$ cat config.mk
export PLATFORM = asap7
export DESIGN_NAME = pixel_kernel_seq
export DESIGN_NICKNAME = d
export VERILOG_FILES = /design/src/rtl/pixel_pkg.sv /design/src/rtl/pixel_phase_timer.sv /design/src/rtl/pixel_kernel_seq.sv
export SDC_FILE = /design/constraint.sdc
export NUM_CORES = 1
export LEC_CHECK = 0
export BUFFER_PORTS_ARGS = -buffer_cell BUFx2_ASAP7_75t_R
export CORE_MARGIN = 1
export CORE_UTILIZATION = 56
export CORNER = WC
export CTS_BUF_LIST = BUFx4_ASAP7_75t_R BUFx8_ASAP7_75t_R BUFx16f_ASAP7_75t_R
export CTS_CLUSTER_SIZE = 24
export DETAILED_ROUTE_END_ITERATION = 7
export PLACE_DENSITY = 0.8
export SLEW_MARGIN = 20
export SYNTH_ARGS = -nofsm -noshare
export SYNTH_HDL_FRONTEND = slang
export SYNTH_SLANG_ARGS = --single-unit
$ cat constraint.sdc
# times in ps, capacitances in fF
create_clock -name clk -period 720 [get_ports clk]
set_clock_uncertainty 5 [all_clocks]
set_input_delay 144 -clock clk [delete_from_list [all_inputs] [get_ports clk]]
set_output_delay 144 -clock clk [all_outputs]
set_load 3 [all_outputs]
$ cat src/rtl/pixel_pkg.sv
// Shared definitions for the photodiode kernel sequencer: phase encoding,
// idle switch pattern and index-width helper.
package pixel_pkg;

  typedef enum logic [2:0] {
    ST_IDLE  = 3'd0,
    ST_LOC   = 3'd1,
    ST_GAP   = 3'd2,
    ST_ADJ   = 3'd3,
    ST_PDONE = 3'd4
  } state_e;

  // Per-bit idle level: switches and v_b1 open/low, complements and v_b0 high.
  localparam logic IDLE_SW  = 1'b0;
  localparam logic IDLE_INV = 1'b1;

  function automatic int idx_width(input int n_pix);
    return (n_pix <= 2) ? 1 : $clog2(n_pix);
  endfunction

endpackage

$ cat src/rtl/pixel_phase_timer.sv
// Phase timer: counts 0..max_i while enabled, flags the final cycle of a phase.
module pixel_phase_timer #(
  parameter int TW = 10
) (
  input  logic          clk,
  input  logic          rst_n,
  input  logic          clr_i,
  input  logic          en_i,
  input  logic [TW-1:0] max_i,
  output logic          hit_o
);

  logic [TW-1:0] cnt_q, cnt_d;

  assign hit_o = en_i && (cnt_q == max_i);

  // Holds at the threshold rather than wrapping; clear wins over count.
  always_comb begin
    cnt_d = cnt_q;
    if (clr_i) begin
      cnt_d = '0;
    end else if (en_i && !hit_o) begin
      cnt_d = cnt_q + 1'b1;
    end
  end

  always_ff @(posedge clk or negedge rst_n) begin
    if (!rst_n) begin
      cnt_q <= '0;
    end else begin
      cnt_q <= cnt_d;
    end
  end

endmodule

$ cat src/rtl/pixel_kernel_seq.sv
// Kernel sequencer: walks N_PIX pixels through LOC, GAP, ADJ, PDONE and drives
// per-pixel switch/bias vectors registered from the next state.
module pixel_kernel_seq
  import pixel_pkg::*;
#(
  parameter int N_PIX   = 9,
  parameter int TW      = 10,
  parameter int GAP_CYC = 1,
  parameter int IW      = idx_width(N_PIX)
) (
  input  logic             clk,
  input  logic             reset,
  input  logic             start_i,
  input  logic             cont_i,
  input  logic             abort_i,
  input  logic [TW-1:0]    loc_max_i,
  input  logic [TW-1:0]    adj_max_i,
  output logic             busy_o,
  output logic [IW-1:0]    pxl_idx_o,
  output logic [N_PIX-1:0] s_p1_o,
  output logic [N_PIX-1:0] s_p2_o,
  output logic [N_PIX-1:0] s1_o,
  output logic [N_PIX-1:0] s2_o,
  output logic [N_PIX-1:0] s1_inv_o,
  output logic [N_PIX-1:0] s2_inv_o,
  output logic [N_PIX-1:0] v_b1_o,
  output logic [N_PIX-1:0] v_b0_o,
  output logic             pxl_done_o,
  output logic             kernel_done_o
);

  localparam logic [IW-1:0]    LAST_IDX = IW'(N_PIX - 1);
  localparam logic [TW-1:0]    GAP_MAX  = TW'(GAP_CYC - 1);
  localparam logic [N_PIX-1:0] PIX_ONE  = {{(N_PIX-1){1'b0}}, 1'b1};
  localparam logic [N_PIX-1:0] VEC_SW   = {N_PIX{IDLE_SW}};
  localparam logic [N_PIX-1:0] VEC_INV  = {N_PIX{IDLE_INV}};

  state_e          state_q, state_d;
  logic [IW-1:0]   idx_q, idx_d;
  logic [TW-1:0]   loc_q, loc_d, adj_q, adj_d;
  logic [TW-1:0]   tmr_max;
  logic            tmr_en, tmr_clr, tmr_hit;

  logic [N_PIX-1:0] s_p1_q, s_p2_q, s1_inv_q, s2_inv_q, v_b1_q, v_b0_q;
  logic [N_PIX-1:0] s_p1_d, s_p2_d, v_b1_d;
  logic             busy_q, pxl_done_q, kernel_done_q;
  logic             busy_d, pxl_done_d, kernel_done_d;
  logic [N_PIX-1:0] onehot;

  pixel_phase_timer #(.TW(TW)) u_timer (
    .clk   (clk),
    .rst_n (reset),
    .clr_i (tmr_clr),
    .en_i  (tmr_en),
    .max_i (tmr_max),
    .hit_o (tmr_hit)
  );

  // Cleared outside timed phases and on the last cycle of each, so every
  // phase starts counting from zero.
  assign tmr_clr = abort_i || tmr_hit || !tmr_en;

  always_comb begin
    tmr_en  = 1'b0;
    tmr_max = '0;
    unique case (state_q)
      ST_LOC:  begin tmr_en = 1'b1; tmr_max = loc_q;   end
      ST_GAP:  begin tmr_en = 1'b1; tmr_max = GAP_MAX; end
      ST_ADJ:  begin tmr_en = 1'b1; tmr_max = adj_q;   end
      default: begin tmr_en = 1'b0; tmr_max = '0;      end
    endcase
  end

  always_comb begin
    state_d = state_q;
    idx_d   = idx_q;
    loc_d   = loc_q;
    adj_d   = adj_q;
    if (abort_i) begin
      state_d = ST_IDLE;
      idx_d   = '0;
    end else begin
      unique case (state_q)
        ST_IDLE: begin
          if (start_i) begin
            state_d = ST_LOC;
            idx_d   = '0;
            loc_d   = loc_max_i;
            adj_d   = adj_max_i;
          end
        end
        ST_LOC:  if (tmr_hit) state_d = ST_GAP;
        ST_GAP:  if (tmr_hit) state_d = ST_ADJ;
        ST_ADJ:  if (tmr_hit) state_d = ST_PDONE;
        ST_PDONE: begin
          if (idx_q == LAST_IDX) begin
            idx_d = '0;
            if (cont_i) begin
              state_d = ST_LOC;
              loc_d   = loc_max_i;
              adj_d   = adj_max_i;
            end else begin
              state_d = ST_IDLE;
            end
          end else begin
            idx_d   = idx_q + 1'b1;
            state_d = ST_LOC;
          end
        end
        default: begin
          state_d = ST_IDLE;
          idx_d   = '0;
        end
      endcase
    end
  end

  // Decode from next state so registered outputs line up with the state register.
  always_comb begin
    onehot        = PIX_ONE << idx_d;
    s_p1_d        = (state_d == ST_LOC) ? onehot : VEC_SW;
    s_p2_d        = (state_d == ST_ADJ) ? onehot : VEC_SW;
    v_b1_d        = s_p1_d | s_p2_d;
    busy_d        = (state_d != ST_IDLE);
    pxl_done_d    = (state_d == ST_PDONE);
    kernel_done_d = (state_d == ST_PDONE) && (idx_d == LAST_IDX);
  end

  always_ff @(posedge clk or negedge reset) begin
    if (!reset) begin
      state_q       <= ST_IDLE;
      idx_q         <= '0;
      loc_q         <= '0;
      adj_q         <= '0;
      s_p1_q        <= VEC_SW;
      s_p2_q        <= VEC_SW;
      s1_inv_q      <= VEC_INV;
      s2_inv_q      <= VEC_INV;
      v_b1_q        <= VEC_SW;
      v_b0_q        <= VEC_INV;
      busy_q        <= 1'b0;
      pxl_done_q    <= 1'b0;
      kernel_done_q <= 1'b0;
    end else begin
      state_q       <= state_d;
      idx_q         <= idx_d;
      loc_q         <= loc_d;
      adj_q         <= adj_d;
      s_p1_q        <= s_p1_d;
      s_p2_q        <= s_p2_d;
      s1_inv_q      <= ~s_p1_d;
      s2_inv_q      <= ~s_p2_d;
      v_b1_q        <= v_b1_d;
      v_b0_q        <= ~v_b1_d;
      busy_q        <= busy_d;
      pxl_done_q    <= pxl_done_d;
      kernel_done_q <= kernel_done_d;
    end
  end

  assign busy_o        = busy_q;
  assign pxl_idx_o     = idx_q;
  assign s_p1_o        = s_p1_q;
  assign s1_o          = s_p1_q;
  assign s_p2_o        = s_p2_q;
  assign s2_o          = s_p2_q;
  assign s1_inv_o      = s1_inv_q;
  assign s2_inv_o      = s2_inv_q;
  assign v_b1_o        = v_b1_q;
  assign v_b0_o        = v_b0_q;
  assign pxl_done_o    = pxl_done_q;
  assign kernel_done_o = kernel_done_q;

endmodule
==> results of run 1 <==
## cells by family after synthesis
| group | count (synthesis) | share of synthesized area (%) |
|---|---|---|
| buf+inv | 111 | 9.813 |
| compound gates | 57 | 9.548 |
| xor+xnor | 4 | 0.9702 |
| flops | 93 | 53.32 |
| simple gates | 164 | 26.28 |
| other cells | 1 | 0.06615 |
## power by group through the flow
| stage | Clock (mW) | Combinational [mW] | Sequential [mW] |
|---|---|---|---|
| after floorplan | 0 | 0.122 | 0.133 |
| after global placement | 0 | 0.133 | 0.135 |
| after detailed placement | 0 | 0.135 | 0.135 |
| after CTS | 0.0646 | 0.136 | 0.132 |
| after global routing | 0.0690 | 0.144 | 0.133 |
| final | 0.0642 | 0.137 | 0.132 |
## sequential cells by signal (all words and copies together), names as in the netlist
register / flops
s1_inv_o: 9
s1_o: 9
kernel_done_o: 1
busy_o: 1
adj_q: 10
state_q: 2
pxl_done_o: 1
s2_inv_o: 9
v_b0_o: 9
u_timer.cnt_q: 10
s2_o: 9
v_b1_o: 9
loc_q: 10
pxl_idx_o: 4
## final cells by class
cell class,instances,area (um^2),share of cell area (%)
tie,93,4.068,5.101
tap,78,2.274,2.852
multi-input combinational,225,24.33,30.51
clock inverter,5,0.4374,0.5484
timing repair buffer,115,9.054,11.35
sequential,93,35.25,44.20
inverter,72,3.208,4.022
clock buffer,11,1.123,1.408
## Yosys cell counts (all sizes together)
master | number | share of area [%]
NOR2 | 5 | 0.66
OA21 | 23 | 3.6
OR2 | 13 | 1.7
BUF | 39 | 5.0
AO21 | 5 | 0.66
XNOR2 | 2 | 0.49
AOI21 | 9 | 1.6
XOR2 | 2 | 0.49
AO31 | 1 | 0.35
NAND3 | 17 | 5.9
OR4 | 6 | 0.93
AO221 | 1 | 0.22
NAND2 | 42 | 5.6
DFFASRHQN | 93 | 53
TIEHI | 1 | 0.066
OR3 | 16 | 2.1
NOR3 | 5 | 1.2
AND3 | 39 | 5.2
AND4 | 1 | 0.15
INV | 72 | 4.9
AND2 | 19 | 2.6
OA211 | 6 | 1.1
OR5 | 1 | 0.18
OAI21 | 12 | 2.1
## per-stage QoR
stage	total power [mW]	util (%)	area, um^2	hold slack [ps]
2_1_floorplan	0.2550	-	70.14	94.32
3_3_place_gp	0.2679	68.19	77.55	98.99
3_5_place_dp	0.2701	68.19	77.55	98.56
4_1_cts	0.3322	69.56	79.11	70.75
5_1_grt	0.3463	70.13	79.75	27.47
6_report	0.3329	70.13	79.75	33.94
## worst paths after layout
check,endpoint,depth (start not counted),slack (ps)
max,s2_inv_o[3]$_DFF_PN1_,9,51
min,v_b0_o[5]$_DFF_PN1_,1,34
max reg2reg,s2_inv_o[3]$_DFF_PN1_,9,51
min reg2reg,adj_q[3]$_DFFE_PN0P_,2,98
max in group asynchronous,u_timer.cnt_q[9]$_DFF_PN0_,4,484
min in group clk,adj_q[7]$_DFFE_PN0P_,2,72
## layer usage
metal / vias to the layer above / wire length, um
M1: 1599 / -
M2: 2328 / 415
M3: 298 / 534
M4: 51 / 146
M5: 0 / 37
M6: 0 / 0
M7: - / 0
## worst register-to-register path, stage delays in order (launching register included)
cell,delay [ps]
DFFASRHQNx1,100
INVx1,89
OAI21x1,42
AND3x1,35
OR4x1,73
OR3x1,50
OR4x1,73
NAND3x2,58
INVx4,72
NAND3x2,39
## cell usage in the layout, fill, tap and decap left out, drive strengths merged
master	count
AND2	19
AND3	39
AND4	1
AO21	5
AO221	1
AO31	1
AOI21	9
BUF	126
DFFASRHQN	93
INV	77
NAND2	42
NAND3	17
NOR2	5
NOR3	5
OA21	23
OA211	6
OAI21	12
OR2	13
OR3	16
OR4	6
OR5	1
TIEHI	93
XNOR2	2
XOR2	2
==> impl_metrics.csv, run 1 <==
group,metric,value,unit
status,status,"finished clean",
clocking,post_cts_resize_count,0,
worst_setup_path,max_stage_delay,100,ps
clocking,insertion_delay,95,ps
worst_setup_path,worst-path-buf-inv,2,
placement,dp.cells,674,
global_route,gr-total-overflow,0,
worst_setup_path,critical_path.max_fanout,19,
worst_setup_path,crit_slowest_cell,"DFFASRHQNx1",
placement,routabilityCongestion,0.5430,
floorplan,io-pin-count,104,
worst_setup_path,required,775,ps
sta,hold_viol,0,
yosys,netlist_area,66.12,um^2
detailed_routing,drc_errors,0,
detailed_routing,dr.pass1.iters,4,
floorplan,die_area,165.5,um^2
worst_setup_path,critPathLaunch,"state_q[1]$_DFF_PN0_",
worst_setup_path,start_kind,"flop",
global_route,gr-usage-m3,15.75,%
sta,relSlewSlack,44.35,%
power,p_comb_share,41.0,%
detailed_routing,viasPerCell,6.179,
power,power.leakage,798.3,nW
clocking,htree_levels,3,
sta,drv_slew,0,
worst_setup_path,path_cells,"INVx1 > OAI21x1 > AND3x1 > OR4x1 > OR3x1 > OR4x1 > NAND3x2 > INVx4 > NAND3x2",
clocking,root_buffer,"BUFx4",
global_route,busiest_layer,"M2",
global_route,grt.total_usage,8.624,%
clocking,cts_hold_buf,0,
cells_and_area,final_cells,692,
cells_and_area,nFillCells,540,
global_route,grt_pass1_wl,1871,um
floorplan,start_util,58.14,%
sta,setup_tns,0,ps
placement,dp_hpwl,871.9,um
worst_setup_path,worstReg2RegStart,"state_q[1]$_DFF_PN0_",
placement,portBuffers,103,
global_route,grt_max_degree,59,
sta,period_minus_slack,668.7,ps
power,p_seq_share,39.7,%
clocking,clk_path_buf_depth,2,
power,clock_power_share,19.3,%
clocking,path_clk_slew,43,ps
placement,pre_cts_ws,58.94,ps
floorplan,coreArea,113.7,um^2
worst_setup_path,path_class,"flop to flop",
yosys,yosysSeqAreaShare,53.32,%
power,powerDensity,4175,nW/um^2
sta,tightest_slew,178.1,ps
sta,fmax,1.495,GHz
clocking,cts_tree,"done",
power,netSwitchingFraction,39.87,%
detailed_routing,ant_nets,0,
clocking,cts_buffers,9,
flow_run,max-cap-violations,0,
cells_and_area,drive_gt1_share,34.04,%
detailed_routing,routed_wirelength,1134,um
yosys,yosys_warnings,1,
power,p_int,199.4,uW
floorplan,placementRows,39,
clocking,cts_setup_buffers,0,
cells_and_area,final_nets,634,
sta,timing.final.ws_setup,51.32,ps
global_route,grt_pass1_vias,3904,
power,vdd.ir_drop.worst,2391,uV
global_route,m2_usage,20.97,%
hold_path,worstHoldPathType,"input port to async pin",
sta,setup_viol,0,
worst_setup_path,critPathCaptureType,"flop",
sta,finalCritPeriodShare,92.87,%
cells_and_area,n_antenna_cell,0,
yosys,synth_cell_types,33,
floorplan,fp.dieH,12.87,um
detailed_routing,wire_per_inst,1.639,um
yosys,syn_avg_cell_area,0.1538,um^2
detailed_routing,drtIter0Drc,128,
power,power_switching,132.7,uW
clocking,clock_sinks,93,
yosys,netlist_instances,430,
global_route,grtUsagem4,3.601,%
cells_and_area,synthToLayoutAreaGrowth,20.62,%
worst_setup_path,cp_top_family,"simple AND/OR/NAND/NOR gates",
worst_setup_path,crit_arrival,723,ps
detailed_routing,vias,4276,
floorplan,floorplan.die.width,12.87,um
yosys,synth_seq_cells,93,
sta,grt_setup_unrepaired,"no",
(Power assumes the default switching activity.)
==> run 2: changes to the inputs <==
--- a/config.mk
+++ b/config.mk
@@ -13,7 +13,10 @@
 export CTS_CLUSTER_SIZE = 24
 export DETAILED_ROUTE_END_ITERATION = 7
 export PLACE_DENSITY = 0.8
-export SLEW_MARGIN = 20
+export SETUP_SLACK_MARGIN = 10.0
+export SLEW_MARGIN = 25
 export SYNTH_ARGS = -nofsm -noshare
 export SYNTH_HDL_FRONTEND = slang
+export SYNTH_HIERARCHICAL = 1
+export SYNTH_MINIMUM_KEEP_SIZE = 0
 export SYNTH_SLANG_ARGS = --single-unit
==> run 2 against run 1 <==
Effect of this change: routed wire length rose by 2.1%; critical endpoint is now s1_inv_o[0]$_DFF_PN1_; fmax decreased by 2.0%; highest routed layer unchanged; critical path type unchanged; global-route usage is 0.13 points higher; largest power group is now registers; setup slack worse by 14 ps; cell count rose by 0.87%; clock-buffer cell count is 3 higher; design area increased by 0.60%; power down 37%; sequential share of layout area decreased by 0.27 points; critical path depth is 4 higher.
==> impl_metrics.csv, run 2 <==
group,metric,value,unit
floorplan,start_util,56.74,%
clocking,cts_buffers,9,
clocking,cts_tree,"done",
worst_setup_path,crit_arrival,764,ps
placement,dp_hpwl,896.3,um
clocking,clock_sinks,93,
global_route,grt_pass1_vias,4179,
yosys,yosys.area.top_type,"DFFASRHQNx1",
yosys,synth_cell_types,37,
sta,hold_viol,0,
clocking,clk_path_buf_depth,2,
worst_setup_path,reg2reg_depth,13,
floorplan,floorplan.die.width,12.90,um
placement,portBuffers,103,
yosys,synth_top_area_share,53.00,%
worst_setup_path,path_class,"flop to flop",
cells_and_area,design_area,80.23,um^2
status,status,"finished clean",
clocking,path_clk_slew,37,ps
detailed_routing,routed_wirelength,1158,um
power,vdd.ir_drop.worst,1482,uV
sta,fmax,1.465,GHz
power,power.leakage,836.1,nW
sta,drv_slew,0,
clocking,root_buffer,"BUFx4",
floorplan,placementRows,40,
worst_setup_path,critPathCaptureType,"flop",
worst_setup_path,start_kind,"flop",
worst_setup_path,max_stage_delay,118,ps
detailed_routing,drc_errors,0,
sta,relSlewSlack,57.85,%
floorplan,io-pin-count,104,
detailed_routing,viasPerCell,6.279,
floorplan,coreArea,117.2,um^2
yosys,synth_seq_cells,93,
clocking,insertion_delay,93,ps
cells_and_area,n_antenna_cell,0,
detailed_routing,vias,4383,
yosys,netlist_area,66.51,um^2
yosys,ys_async_sr_fraction,100.0,%
detailed_routing,ant_nets,0,
power,p_comb_share,19.1,%
yosys,synthTopCellsByArea,"DFFASRHQNx1 (53%), INVx1 (4.3%), NAND2x1 (4.2%)",
sta,grt_setup_unrepaired,"no",
sta,setup_viol,0,
power,p_seq_share,48.0,%
placement,place_area,77.70,um^2
sta,tightest_slew,134.9,ps
power,p_int,145.5,uW
global_route,grt.total_usage,8.756,%
cells_and_area,final_cells,698,
floorplan,die_area,166.4,um^2
yosys,yosysSeqAreaShare,53.00,%
floorplan,fp.dieH,12.90,um
global_route,gr-total-overflow,0,
yosys,synthTopCellsByCount,"DFFASRHQNx1 (93), INVx1 (66), BUFx2 (33)",
worst_setup_path,worstReg2RegStart,"pxl_done_o$_DFF_PN0_",
power,total_power,208.7,uW
hold_path,worstHoldPathType,"input port to async pin",
global_route,grt_pass1_wl,1918,um
yosys,synth_most_common_cell,"DFFASRHQNx1",
sta,setup_tns,0,ps
worst_setup_path,critical_path.max_fanout,10,
worst_setup_path,required,801,ps
yosys,yosys_warnings,33,
worst_setup_path,r2r_slack,38,ps
power,powerDensity,2602,nW/um^2
cells_and_area,drive_gt1_share,33.98,%
power,clock_power_share,32.8,%
worst_setup_path,path_cells,"INVx5 > OR3x1 > BUFx3 > OAI22x1 > XOR2x2 > AND4x1 > AND3x1 > AND2x4 > INVx3 > AND2x2 > AO221x1 > AO21x1 > OR3x1",
cells_and_area,nFillCells,591,
worst_setup_path,crit_slowest_cell,"DFFASRHQNx1",
cells_and_area,final_nets,639,
sta,period_minus_slack,682.4,ps
placement,dp.cells,679,
detailed_routing,wire_per_inst,1.659,um
yosys,synth_top_flop_cell,"DFFASRHQNx1",
detailed_routing,dr.pass1.iters,3,
cells_and_area,layout_common_cells,"BUFx2 (107), DFFASRHQNx1 (93), TIEHIx1 (93)",
power,netSwitchingFraction,29.89,%
worst_setup_path,cpMostUsedCell,"OR3x1",
cells_and_area,reg_top3,"adj_q: 10 flops, loc_q: 10 flops, u_timer/cnt_q: 10 flops",
worst_setup_path,r2r-end,"s1_inv_o[0]$_DFF_PN1_",
cells_and_area,synthToLayoutAreaGrowth,20.63,%
detailed_routing,drtIter0Drc,87,
clocking,htree_levels,3,
global_route,grt_max_degree,54,
flow_run,max-cap-violations,0,
yosys,netlist_instances,439,
placement,routabilityCongestion,0.5724,
clocking,cts_hold_buf,0,
power,power_switching,62.38,uW
cells_and_area,final_common_cell,"BUFx2",
sta,finalCritPeriodShare,94.78,%
yosys,syn_avg_cell_area,0.1515,um^2
## run 2: cell types whose count changed in the layout (fill, tap and decap cells not counted), sizes merged, moves of 3 or more
cell	change
NAND3	-16
NOR3	-3
AND5	+3
XOR2	+8
OAI22	+10
OR2	-4
OR3	+16
AND2	+3
AND3	-11
INV	-7
NAND2	-9
BUF	+3
## run 2: logic make-up after synthesis
group | share of synthesized area [%]
DFF | 53.00
buffers and inverters | 9.886
other | 0.1315
AOI/OAI and AO/OA | 13.55
xor gates and xnor gates | 2.674
and+or+nand+nor | 20.76
## run 2: area by class of cell
cell class	count	area, um^2	area share (%)
tie cells	93	4.068	5.070
well taps	80	2.333	2.908
inverters	69	3.135	3.907
repair buffers	115	9.069	11.30
flip-flops and latches	93	35.25	43.94
clock inverters	1	0.05832	0.07269
multi-input cells	233	24.67	30.75
clock buffers	14	1.648	2.053
## run 2: timing repair
item	4_1_cts	5_1_grt
setup buffers	0	0
resized for setup	1	0
setup endpoints to repair	19	0
## run 2: per-stage QoR
stage	setup WS, ps	hold slack [ps]	utilization (%)
after floorplan	10.58	96.16	-
after global placement	17.41	103.5	66.28
after detailed placement	6.048	104.6	66.28
after CTS	36.79	71.59	67.75
after global routing	18.41	35.63	68.45
final	37.62	39.13	68.45
## run 2: critical path: cells and delay by family, from the launching register on
| family | cells | cell delay [ps] |
|---|---|---|
| and+or+nand+nor | 6 | 256 |
| buffers and inverters | 3 | 83 |
| AOI/OAI and AO/OA | 3 | 157 |
| DFF | 1 | 118 |
| xor gates and xnor gates | 1 | 54 |
## run 2: how the worst max path moves through the flow
stage                          from                    end  slack, ps  cells after the start
3_3_place_gp   state_q[1]$_DFF_PN0_  s1_inv_o[2]$_DFF_PN1_         17                     12
3_5_place_dp   state_q[1]$_DFF_PN0_  s1_inv_o[0]$_DFF_PN1_          6                     12
2_1_floorplan  pxl_done_o$_DFF_PN0_    v_b1_o[1]$_DFF_PN0_         11                     17
6_report       pxl_done_o$_DFF_PN0_  s1_inv_o[0]$_DFF_PN1_         38                     13
4_1_cts        pxl_done_o$_DFF_PN0_  s1_inv_o[5]$_DFF_PN1_         37                     13
5_1_grt        pxl_done_o$_DFF_PN0_  s1_inv_o[1]$_DFF_PN1_         18                     13
## run 2: power groups by stage
stage | sequential, mW | clock, mW | combinational, mW
after global placement | 0.103 | 0 | 0.0380
final | 0.100 | 0.0685 | 0.0399
after CTS | 0.100 | 0.0688 | 0.0388
after global routing | 0.101 | 0.0723 | 0.0422
after floorplan | 0.102 | 0 | 0.0332
after detailed placement | 0.103 | 0 | 0.0387
## run 2: routing by layer
metal / vias up / part of all wire [%] / track usage (%) / routed length, um
M5: 0 / 3.4 / 2.236 / 39
M2: 2355 / 34 / 19.67 / 393
M7: - / 0 / 0 / 0
M1: 1663 / - / - / -
M6: 0 / 0 / 0 / 0
M4: 42 / 13 / 3.415 / 152
M3: 323 / 49 / 17.85 / 572
==> run 3: changes to the inputs <==
--- a/config.mk
+++ b/config.mk
@@ -6,6 +6,7 @@
 export NUM_CORES = 1
 export LEC_CHECK = 0
 export BUFFER_PORTS_ARGS = -buffer_cell BUFx2_ASAP7_75t_R
+export CORE_ASPECT_RATIO = 2
 export CORE_MARGIN = 1
 export CORE_UTILIZATION = 56
 export CORNER = WC
==> run 3 against run 2 <==
Effect of this change: design area up 2.4%; fmax fell by 0.59%; worst hold slack improved by 1.8 ps; utilization rose by 2.4 points; first-iteration DRC count rose by 9.2%; power increased by 0.59%; via count up 5.5%; cell count up 5.3%; global-route usage increased by 1.0 points; highest routed layer unchanged; clock-buffer cell count is 5 lower.
==> impl_metrics.csv, run 3 (synthesis gave the netlist of run 2 again) <==
group,metric,value,unit
global_route,grt_pass1_wl,2122,um
global_route,grt_max_degree,28,
sta,fmax,1.457,GHz
clocking,path_clk_slew,46,ps
clocking,cts_tree,"done",
floorplan,fp.dieH,17.41,um
clocking,htree_levels,3,
cells_and_area,design_area,82.16,um^2
cells_and_area,fin_util,70.86,%
placement,dp_hpwl,1060,um
cells_and_area,final_common_cell,"BUFx2",
detailed_routing,drtIter0Drc,95,
worst_setup_path,r2r_slack,34,ps
power,p_comb_share,19.4,%
cells_and_area,reg_top3,"adj_q: 10 flops, loc_q: 10 flops, u_timer/cnt_q: 10 flops",
cells_and_area,register_area,35.25,um^2
global_route,grt_pass1_vias,4430,
hold_path,worstHoldPathType,"input port to async pin",
placement,portBuffers,103,
worst_setup_path,cp_top_family,"simple AND/OR/NAND/NOR gates",
cells_and_area,nFillCells,615,
worst_setup_path,reg2reg_depth,13,
clocking,insertion_delay,97,ps
clocking,cts_buffers,9,
power,power.leakage,841.4,nW
power,powerDensity,2556,nW/um^2
global_route,gr-total-overflow,0,
clocking,clock_sinks,93,
sta,tightest_slew,203.2,ps
detailed_routing,dr.pass1.iters,4,
sta,drv_slew,0,
global_route,grt.total_usage,9.770,%
worst_setup_path,critical_path.max_fanout,10,
floorplan,io-pin-count,104,
placement,dp.cells,715,
cells_and_area,final_nets,643,
sta,hold_viol,0,
cells_and_area,final_cells,735,
detailed_routing,routed_wirelength,1331,um
sta,setup_viol,0,
cells_and_area,multi_input_area,24.68,um^2
power,netSwitchingFraction,34.78,%
power,power_switching,73.02,uW
placement,place_area,79.32,um^2
worst_setup_path,critPathCaptureType,"flop",
floorplan,die_area,169.0,um^2
sta,finalCritPeriodShare,95.34,%
worst_setup_path,crit_slowest_cell,"DFFASRHQNx1",
power,p_int,136.1,uW
detailed_routing,viasPerCell,6.294,
power,p_seq_share,47.8,%
clocking,clk_path_buf_depth,2,
power,clock_power_share,32.8,%
worst_setup_path,worst-path-buf-inv,3,
floorplan,placementRows,56,
floorplan,start_util,57.37,%
flow_run,max-cap-violations,0,
sta,timing.final.ws_setup,33.59,ps
detailed_routing,drc_errors,0,
worst_setup_path,max_stage_delay,115,ps
sta,relSlewSlack,36.49,%
floorplan,floorplan.die.width,9.706,um
sta,period_minus_slack,686.4,ps
worst_setup_path,worstReg2RegStart,"pxl_done_o$_DFF_PN0_",
sta,whs,40.92,ps
sta,grt_setup_unrepaired,"no",
placement,routabilityCongestion,0.5686,
worst_setup_path,crit_arrival,747,ps
worst_setup_path,critPathLaunch,"pxl_done_o$_DFF_PN0_",
floorplan,coreArea,115.9,um^2
power,total_power,210.0,uW
detailed_routing,wire_per_inst,1.811,um
cells_and_area,synthToLayoutAreaGrowth,23.52,%
worst_setup_path,r2r-end,"s1_o[7]$_DFF_PN0_",
worst_setup_path,path_class,"flop to flop",
status,status,"finished clean",
cells_and_area,drive_gt1_share,34.67,%
worst_setup_path,start_kind,"flop",
power,vdd.ir_drop.worst,1127,uV
cells_and_area,layout_common_cells,"BUFx2 (114), DFFASRHQNx1 (93), TIEHIx1 (93)",
worst_setup_path,path_cells,"INVx5 > OR3x1 > BUFx5 > OAI22x1 > XOR2x2 > AND4x1 > AND3x2 > AND2x4 > INVx3 > AND2x2 > AO221x1 > AOI21x1 > AND3x1",
clocking,cts_hold_buf,0,
sta,setup_tns,0,ps
detailed_routing,vias,4626,
cells_and_area,n_antenna_cell,0,
placement,pre_cts_ws,7.644,ps
detailed_routing,ant_nets,0,
worst_setup_path,required,780,ps
clocking,root_buffer,"BUFx4",
run 3: changes by cell type in the layout (fill, tap and decap cells not counted), sizes merged:
cell / change
INV: +2
CKINVDC: +4
BUF: -1
run 3: timing repair:
item                       CTS  global route
setup buffers                0             4
setup endpoints to repair   34            33
cloned                       0             0
pin swaps                    0             4
resized for setup            1             3
run 3: power groups by stage:
stage	clock, mW	sequential [mW]	combinational, mW
3_3_place_gp	0	0.103	0.0383
6_report	0.0690	0.100	0.0406
3_5_place_dp	0	0.103	0.0399
4_1_cts	0.0692	0.100	0.0400
5_1_grt	0.0731	0.101	0.0425
2_1_floorplan	0	0.102	0.0332
run 3: worst reg2reg max path, delay by kind of cell (launching register included):
family / cells / stage delay (ps)
AOI/OAI and AO/OA: 3 / 141
buffers and inverters: 3 / 85
DFF: 1 / 115
xor gates and xnor gates: 1 / 40
and+or+nand+nor: 6 / 272
run 3: per-layer routing:
layer | GRT usage, % | vias up | wire length [um]
M7 | 0 | - | 0
M5 | 4.456 | 0 | 84
M3 | 23.40 | 307 | 777
M1 | - | 1674 | -
M2 | 17.35 | 2550 | 379
M4 | 1.977 | 95 | 89
M6 | 0 | 0 | 0
run 3: final cells by class:
class / count / area share (%)
clock buffers: 9 / 1.118
clock inverters: 7 / 1.917
inverters: 69 / 3.815
multi-input cells: 233 / 30.04
flip-flops and latches: 93 / 42.91
well taps: 112 / 3.975
tie cells: 93 / 4.951
repair buffers: 119 / 11.27
run 3: worst max path at each step:
stage,end,cells past startpoint
after floorplan,v_b1_o[1]$_DFF_PN0_,17
after global placement,v_b1_o[7]$_DFF_PN0_,12
after detailed placement,v_b1_o[7]$_DFF_PN0_,12
after CTS,v_b1_o[7]$_DFF_PN0_,13
after global routing,s1_o[7]$_DFF_PN0_,13
final,s1_o[7]$_DFF_PN0_,13
